[src/rtl/scan_cfg_loader_if.sv]
// Byte stream into the loader and readback byte stream out of it.
interface scan_cfg_loader_if;
  logic [7:0] in_data;
  logic       in_valid;
  logic       in_ready;
  logic [7:0] rd_data;
  logic       rd_valid;

  modport master (
    output in_data, in_valid,
    input  in_ready, rd_data, rd_valid
  );

  modport slave (
    input  in_data, in_valid,
    output in_ready, rd_data, rd_valid
  );
endinterface

[src/rtl/scan_cfg_loader.sv]
// Serialises configuration bytes into the fabric scan chain, captures the
// returning chain bits as readback bytes and commits with latch/ff gate pulses.
module scan_cfg_loader #(
  parameter int unsigned CHAIN_LEN = 256,
  parameter int unsigned CNT_W     = 12
) (
  input  logic               clk,
  input  logic               rst,
  input  logic               start,
  input  logic               abort,
  input  logic               load_ff,
  input  logic               scan_ret,
  scan_cfg_loader_if.slave   bus,
  output logic               se,
  output logic               sc,
  output logic               l_gate,
  output logic               ff_gate,
  output logic               busy,
  output logic               done
);

  localparam logic [2:0] IDLE   = 3'd0;
  localparam logic [2:0] SHIFT  = 3'd1;
  localparam logic [2:0] LATCH  = 3'd2;
  localparam logic [2:0] FFGATE = 3'd3;
  localparam logic [2:0] DONE   = 3'd4;

  localparam logic [CNT_W-1:0] LAST_BIT = CNT_W'(CHAIN_LEN - 1);

  logic [2:0]       state, state_n;
  logic [CNT_W-1:0] bit_cnt, bit_cnt_n;
  logic [7:0]       shbuf, shbuf_n;
  logic [3:0]       fill, fill_n;
  logic             ff_flag, ff_flag_n;
  logic [7:0]       rb, rb_n;
  logic [3:0]       rb_cnt, rb_cnt_n;
  logic [7:0]       rd_data_n;
  logic             rd_valid_n;
  logic             se_n, sc_n;

  logic             shift_c;
  logic             last_c;
  logic             accept_c;
  logic [7:0]       rb_shift_c;
  logic [3:0]       rb_cnt_inc_c;

  // A bit is shifted whenever the buffer holds one; the final chain bit ends the shift phase.
  assign shift_c      = (state == SHIFT) && (fill != 4'd0);
  assign last_c       = shift_c && (bit_cnt == LAST_BIT);
  assign rb_shift_c   = {scan_ret, rb[7:1]};
  assign rb_cnt_inc_c = rb_cnt + 4'd1;

  // Refill when the buffer empties this cycle; never take a byte on the final chain bit.
  assign bus.in_ready = (state == SHIFT) && !last_c &&
                        ((fill == 4'd0) || ((fill == 4'd1) && shift_c));
  assign accept_c     = bus.in_ready && bus.in_valid;

  // Next-state, datapath and readback assembly.
  always_comb begin
    state_n    = state;
    bit_cnt_n  = bit_cnt;
    shbuf_n    = shbuf;
    fill_n     = fill;
    ff_flag_n  = ff_flag;
    rb_n       = rb;
    rb_cnt_n   = rb_cnt;
    rd_data_n  = bus.rd_data;
    rd_valid_n = 1'b0;

    case (state)
      IDLE: begin
        if (start && !abort) begin
          state_n   = SHIFT;
          bit_cnt_n = '0;
          fill_n    = 4'd0;
          rb_n      = 8'd0;
          rb_cnt_n  = 4'd0;
          ff_flag_n = load_ff;
        end
      end
      SHIFT: begin
        if (shift_c) begin
          shbuf_n   = shbuf >> 1;
          fill_n    = fill - 4'd1;
          bit_cnt_n = bit_cnt + CNT_W'(1);
          rb_n      = rb_shift_c;
          rb_cnt_n  = rb_cnt_inc_c;
          // Full byte, or the right-justified remainder at the chain end.
          if ((rb_cnt_inc_c == 4'd8) || last_c) begin
            rd_valid_n = 1'b1;
            rd_data_n  = rb_shift_c >> (4'd8 - rb_cnt_inc_c);
            rb_cnt_n   = 4'd0;
          end
        end
        if (accept_c) begin
          shbuf_n = bus.in_data;
          fill_n  = 4'd8;
        end
        if (last_c) begin
          state_n = LATCH;
          fill_n  = 4'd0;
        end
      end
      LATCH:   state_n = ff_flag ? FFGATE : DONE;
      FFGATE:  state_n = DONE;
      DONE:    state_n = IDLE;
      default: state_n = IDLE;
    endcase

    if (abort && (state != IDLE)) begin
      state_n    = IDLE;
      fill_n     = 4'd0;
      rb_cnt_n   = 4'd0;
      rd_valid_n = 1'b0;
    end

    se_n = (state_n == SHIFT) && (fill_n != 4'd0);
    sc_n = se_n && shbuf_n[0];
  end

  // State, datapath and registered fabric-facing outputs.
  always_ff @(posedge clk or posedge rst) begin
    if (rst) begin
      state        <= IDLE;
      bit_cnt      <= '0;
      shbuf        <= 8'd0;
      fill         <= 4'd0;
      ff_flag      <= 1'b0;
      rb           <= 8'd0;
      rb_cnt       <= 4'd0;
      bus.rd_data  <= 8'd0;
      bus.rd_valid <= 1'b0;
      se           <= 1'b0;
      sc           <= 1'b0;
      l_gate       <= 1'b0;
      ff_gate      <= 1'b0;
      busy         <= 1'b0;
      done         <= 1'b0;
    end else begin
      state        <= state_n;
      bit_cnt      <= bit_cnt_n;
      shbuf        <= shbuf_n;
      fill         <= fill_n;
      ff_flag      <= ff_flag_n;
      rb           <= rb_n;
      rb_cnt       <= rb_cnt_n;
      bus.rd_data  <= rd_data_n;
      bus.rd_valid <= rd_valid_n;
      se           <= se_n;
      sc           <= sc_n;
      l_gate       <= (state_n == LATCH);
      ff_gate      <= (state_n == FFGATE);
      busy         <= (state_n != IDLE);
      done         <= (state_n == DONE);
    end
  end

endmodule

[src/flat_wrapper.sv]
// flat-port wrapper written by rule: the top's interface ports become plain ports
module scan_cfg_loader_flat 
#(
  parameter int unsigned CHAIN_LEN = 256,
  parameter int unsigned CNT_W     = 12
)
  (clk, rst, start, abort, load_ff, scan_ret, se, sc, l_gate, ff_gate, busy, done, bus_in_data, bus_in_valid, bus_in_ready, bus_rd_data, bus_rd_valid);
  scan_cfg_loader_if bus_i ();
  input  logic clk;
  input  logic rst;
  input  logic start;
  input  logic abort;
  input  logic load_ff;
  input  logic scan_ret;
  output logic se;
  output logic sc;
  output logic l_gate;
  output logic ff_gate;
  output logic busy;
  output logic done;
  input wire logic [$bits(bus_i.in_data)-1:0] bus_in_data;
  input wire logic [$bits(bus_i.in_valid)-1:0] bus_in_valid;
  output wire logic [$bits(bus_i.in_ready)-1:0] bus_in_ready;
  output wire logic [$bits(bus_i.rd_data)-1:0] bus_rd_data;
  output wire logic [$bits(bus_i.rd_valid)-1:0] bus_rd_valid;
  assign bus_i.in_data = bus_in_data;
  assign bus_i.in_valid = bus_in_valid;
  assign bus_in_ready = bus_i.in_ready;
  assign bus_rd_data = bus_i.rd_data;
  assign bus_rd_valid = bus_i.rd_valid;
  scan_cfg_loader #(.CHAIN_LEN(CHAIN_LEN), .CNT_W(CNT_W)) u_core (.clk(clk), .rst(rst), .start(start), .abort(abort), .load_ff(load_ff), .scan_ret(scan_ret), .bus(bus_i), .se(se), .sc(sc), .l_gate(l_gate), .ff_gate(ff_gate), .busy(busy), .done(done));
endmodule
[config.mk]
export PLATFORM = ihp-sg13g2
export DESIGN_NAME = scan_cfg_loader_flat
export DESIGN_NICKNAME = d
export VERILOG_FILES = /design/src/rtl/scan_cfg_loader_if.sv /design/src/rtl/scan_cfg_loader.sv /design/src/flat_wrapper.sv
export SDC_FILE = /design/constraint.sdc
export NUM_CORES = 1
export LEC_CHECK = 0
export BUFFER_PORTS_ARGS = -buffer_cell sg13g2_buf_4
export CORE_UTILIZATION = 62
export DETAILED_ROUTE_END_ITERATION = 16
export GPL_TIMING_DRIVEN = 0
export PLACE_DENSITY = 0.92
export SETUP_SLACK_MARGIN = 0.02
export SYNTH_ARGS = -nofsm -noshare
export SYNTH_HDL_FRONTEND = slang
export SYNTH_SLANG_ARGS = --single-unit
[constraint.sdc]
create_clock -name clk -period 1.95 [get_ports clk]
set_input_delay 0.0975 -clock clk [delete_from_list [all_inputs] [get_ports clk]]
set_output_delay 0.0975 -clock clk [all_outputs]
set_load 0.02 [all_outputs]
======== Word level (Yosys, flattened, before mapping) ========
Index checks and enable logic that the tools add are counted.
storage, ports and cells
  register bits after elaboration ......... 55
  bits in latches ......................... 0
  memory bits (writable) .................. 0
  bits in read-only memories .............. 0
  input bits .............................. 15
  output and inout bits ................... 16
  logic and storage cells ................. 92
  memories ................................ 0
cells by class
  $add $sub $neg .......................... 4
  multipliers ............................. 0
  divide/modulo/power cells ............... 0
  magnitude comparators ................... 0
  eq/ne operators ......................... 14
  shifts and indexed selects .............. 1
  muxes and demuxes ....................... 29
  bitwise gates (word level) .............. 0
  reduce and logical (&&, ||, !) cells .... 28
operators by type and width
  cell                   count
  $mux 4                 9
  $mux 8                 4
  $mux 12                2
  $pmux 12 s2            1
  $pmux 4 s2             2
  $pmux 8 s2             1
  $add 12x1->12 const B  1
  $eq 12x8->1 const B    1
  $eq 3x2->1 const B     4
  $mux 3                 4
  $pmux 3 s4             1
  $logic_and 1x1->1      10
  $reduce_and 3->1       3
  $reduce_bool 3->1      3
  $reduce_bool 4->1      2
  $shr 8x4->8            1
  $eq 3x1->1 const B     2
  $mux 1                 5
  $add 4x1->4 const B    1
  $eq 4x1->1 const B     1
  $eq 4x4->1 const B     1
  $logic_not 4->1        1
  $ne 2x1->1 const B     2
  $reduce_and 2->1       2
  9 further kinds        12

======== Depth between registers and ports, before layout ========
  word-level depth ........................ 14
  depth in mapped cells ................... 8

======== Worst setup path after synthesis ========
No wires, ideal clock.
  kind .................................... register -> register
  start point ............................. register, netlist name u_core.done
  end point ............................... register u_core.bit_cnt[7]
  library setup time ...................... 0.122 ns
  data arrival time ....................... 1.117 ns
  data required time ...................... 1.828 ns
  slack ................................... 0.711 ns
  stages on the path, launching flop included .. 8
  path buffers ............................ 1
  cell sequence ........................... dfrbpq_1 nor2_1 nand3_1 buf_2 a21oi_1 nand4_1 xor2_1 nor2_1
RTL lines
  item                  line                    RTL
  end signal, assigned  scan_cfg_loader.sv:141  bit_cnt <= bit_cnt_n;
  end, declared         scan_cfg_loader.sv:31   logic [CNT_W-1:0] bit_cnt, bit_cnt_n;

======== Worst setup path after layout ========
  start point ............................. register u_core.fill[0]
  end point ............................... register u_core.bit_cnt[2]
between the ends
  longest elaborated chain between the ends .. 4
ends and longest elaborated chain
  item                        line                    RTL
  start, declared             scan_cfg_loader.sv:33   logic [3:0] fill, fill_n;
  start signal, assigned      scan_cfg_loader.sv:143  fill <= fill_n;
  $reduce_bool 4->1           scan_cfg_loader.sv:48   assign shift_c = (state == SHIFT) && (fill != 4'd0);
  $logic_and 1x1->1           scan_cfg_loader.sv:48
  $ne 2x1->1 (no line)        -
  $reduce_and 3->1 (no line)  -
No other way between the ends.
A chain may end at the register's enable or synchronous reset.

==> metrics.md <==
| Metric | Value |
|---|---|
| Outcome | complete, no violations |
| Netlist Area Pre-Place | 4830 sq um |
| Max-slew violation count | 0 |
| Leak | 144 nW |
| GPL Wtd Cong | 0.487 |
| R2R Path Start | u_core.fill[0]$_DFF_PP0_ |
| Crit start category | flip-flop |
| Endpoints failing setup | 0 |
| Tcrit/Tclk final | 82.6% |
| Fmax | 621 MHz |
| DRT antenna net count | 0 |
| Dpl hpwl | 6440 microns |
| H-tree depth | 3 |
| Grt total ovfl | 0 |
| Final Critical Period | 1.61 ns |
| Area grow syn2layout | 15.1% |
| CTS Sinks | 53 |
| # resized after CTS | 0 |
| Clock Pin Slew Worst Setup and Hold Paths | 0.05 ns |
| Critical Path End | u_core.bit_cnt[2]$_DFFE_PP0P_ |
| Total GRT Usage | 7.76% |
| CTS buffer count | 9 |
| R2R setup slack | 0.34 ns |
| Maxcap violations | 0 |
| Worst-path maximum fanout | 8 |
| Clk Latency, worst-skew pair | 0.23 ns |
| Min-delay worst type | primary input to flip-flop |
| Wire length of the first global-routing pass | 13,500 microns |
| Worst Path Arrival | 1.72 ns |
| Clk Tree Root Cell | buf_4 |
| CTS tree | done |
| Rel. slew slack | 86.0% |
| Tap cell count | 0 |
| Crit. Startpoint | u_core.fill[0]$_DFF_PP0_ |
| Worst slew pin tran | 0.352 ns |
| # rows | 22 |
| Final Hold Fails | 0 |
| CP Data Required Time | 2.06 ns |
| Clock buffer depth | 2 |
| Total Power | 3.05 mW |
| Reg2Reg Depth | 9 |
| Crit path kind | flip-flop to flip-flop |
| Die area | 15,200 sq um |
| Worst reg2reg endpoint | u_core.bit_cnt[2]$_DFFE_PP0P_ |
| Width of the die | 123 microns |
| FF+latch count, synth | 53 |
| Diode count | 0 |
| Average size of a mapped cell | 17.9 sq um |
| Max-fanout violation count | 0 |
| Fillers | 309 |
| Initial antenna violation count | 0 |
| Worst vdd ir | 4.04 mV |
| Largest net degree at the start of global routing | 9 |
| Post-CTS setup buffers | 0 |
| RSZ-0062 raised after global routing | false |
| DR vias | 2,153 |
| First drt pass iteration count | 4 |
| Number of global-route vias before repair | 2,152 |
| Number of distinct library cells after synthesis | 33 |
| Avg WL per Cell | 24.9 microns |
| Die height | 123 microns |
| Final nets | 346 |
| Hold buffers post-CTS | 0 |
| Setup tns final | 0 ns |
| Crit path capture type | flip-flop |
| WL final | 8280 microns |
| Syn_nets | 285 |
| Initial core utilization | 66.1% |
| Pwr/cell area | 550 nW/um^2 |
| Synthesized netlist cell count | 270 |
| CORE AREA | 7300 sq um |
| Final clock skew | 0.00520 ns |
| Layout cell share with drive strength beyond 1 | 14.8% |
| Initial drt markers | 136 |
| I/O Buffers | 30 |
| Yosys warns | 1 |
| I/O Pins | 31 |
| DRC viols | 0 |
| DR vias/cell | 6.48 |
| Post-synthesis sequential area ratio | 53.8% |
## worst max-delay path, cell delays in order (launching register included)
cell      delay (ns)
dfrbpq_1        0.18
buf_2           0.08
buf_1           0.16
nor4_1          0.10
nor3_2          0.30
buf_1           0.18
buf_1           0.18
nand3_1         0.14
xor2_1          0.13
nor2_1          0.05
## per-stage QoR
stage	hold slack (ns)	instance area, sq um	setup slack (ns)	utilization (%)	instances
3_3_place_gp	0.265	5260	0.376	72.1	300
3_5_place_dp	0.269	5410	0.377	74.0	320
2_1_floorplan	0.193	4830	0.711	-	270
4_1_cts	0.0147	5560	0.358	76.1	332
6_report	0.0294	5560	0.339	76.1	332
5_1_grt	0.0201	5560	0.216	76.1	332
## layout by cell type (no fill, tap or decap), drive strengths merged, types with 11 or more instances in the layout
cell,n
mux2,21
nor2b,11
a21oi,14
dfrbpq,53
inv,17
o21ai,11
nor3,14
a22oi,11
nor2,26
buf,71
nand2,25
## final cells by class
cell class / count / area, sq um / share of cell area, %
inverter: 14 / 76.2 / 1.37
clock buffer: 9 / 131 / 2.35
clock inverter: 3 / 16.3 / 0.294
multi-input combinational: 191 / 2060 / 37.1
timing repair buffer: 50 / 581 / 10.5
sequential: 53 / 2600 / 46.7
buffer: 12 / 92.5 / 1.67
## where the power goes
group	total (mW)	internal, mW	switching [mW]
sequential	1.88	1.77	0.115
combinational	0.776	0.380	0.396
clock	0.396	0.175	0.221
total	3.05	2.32	0.731
## cell families (layout without fill, tap and decap cells)
kind of cell / Yosys count / count (layout) / synth area share (%)
DFF: 53 / 53 / 53.8
muxes: 22 / 22 / 8.68
AOI/OAI and AO/OA: 44 / 44 / 9.42
buffers and inverters: 26 / 88 / 3.50
xor gates and xnor gates: 11 / 11 / 3.31
and+or+nand+nor: 114 / 114 / 21.3
## cell usage after synthesis, drive strengths merged
| cell | count | area share [%] |
|---|---|---|
| dfrbpq | 53 | 54 |
| nor2 | 26 | 4.0 |
| nand2 | 25 | 3.8 |
| mux2 | 21 | 7.9 |
| a21oi | 14 | 2.7 |
| inv | 14 | 1.6 |
| nor3 | 14 | 2.8 |
| buf | 12 | 1.9 |
| a22oi | 11 | 2.5 |
| nor2b | 11 | 2.1 |
| o21ai | 11 | 2.1 |
| xor2 | 9 | 2.7 |
| nand3 | 8 | 1.5 |
| a21o | 7 | 1.8 |
| nand4 | 6 | 1.4 |
| and2 | 5 | 0.94 |
| nor4 | 5 | 1.4 |
| and4 | 3 | 0.98 |
| nand2b | 3 | 0.56 |
| or2 | 3 | 0.56 |
| nand3b | 2 | 0.53 |
| or4 | 2 | 0.60 |
| xnor2 | 2 | 0.60 |
| a221oi | 1 | 0.30 |
| and3 | 1 | 0.26 |
| mux4 | 1 | 0.79 |
## flip-flops by register name, indices dropped and copies added (netlist names), 2 cells and up
name	cells
u_core.rb	7
u_core.bus.rd_data	8
u_core.shbuf	8
u_core.fill	4
u_core.rb_cnt	4
u_core.state	2
u_core.bit_cnt	12
## layer usage
| layer | track usage (%) | share of wire (%) | wire length (microns) | up-vias |
|---|---|---|---|---|
| Metal5 | 0 | 0.35 | 29 | - |
| Metal4 | 0.122 | 5.5 | 456 | 4 |
| Metal3 | 10.9 | 39 | 3250 | 78 |
| Metal2 | 21.4 | 55 | 4540 | 961 |
| Metal1 | - | - | - | 1110 |
## worst min-delay path by stage
stage,startpoint,endpoint,slack [ns],depth (start not counted)
floorplan,bus_in_data[7],u_core.shbuf[7]$_DFFE_PP0P_,0.19,2
global placement,bus_in_data[7],u_core.shbuf[7]$_DFFE_PP0P_,0.27,3
detailed placement,bus_in_data[7],u_core.shbuf[7]$_DFFE_PP0P_,0.27,3
CTS,bus_in_data[7],u_core.shbuf[7]$_DFFE_PP0P_,0.01,3
global route,bus_in_data[7],u_core.shbuf[7]$_DFFE_PP0P_,0.02,3
finish,bus_in_data[7],u_core.shbuf[7]$_DFFE_PP0P_,0.03,3
Power figures use the tool's default switching activity.
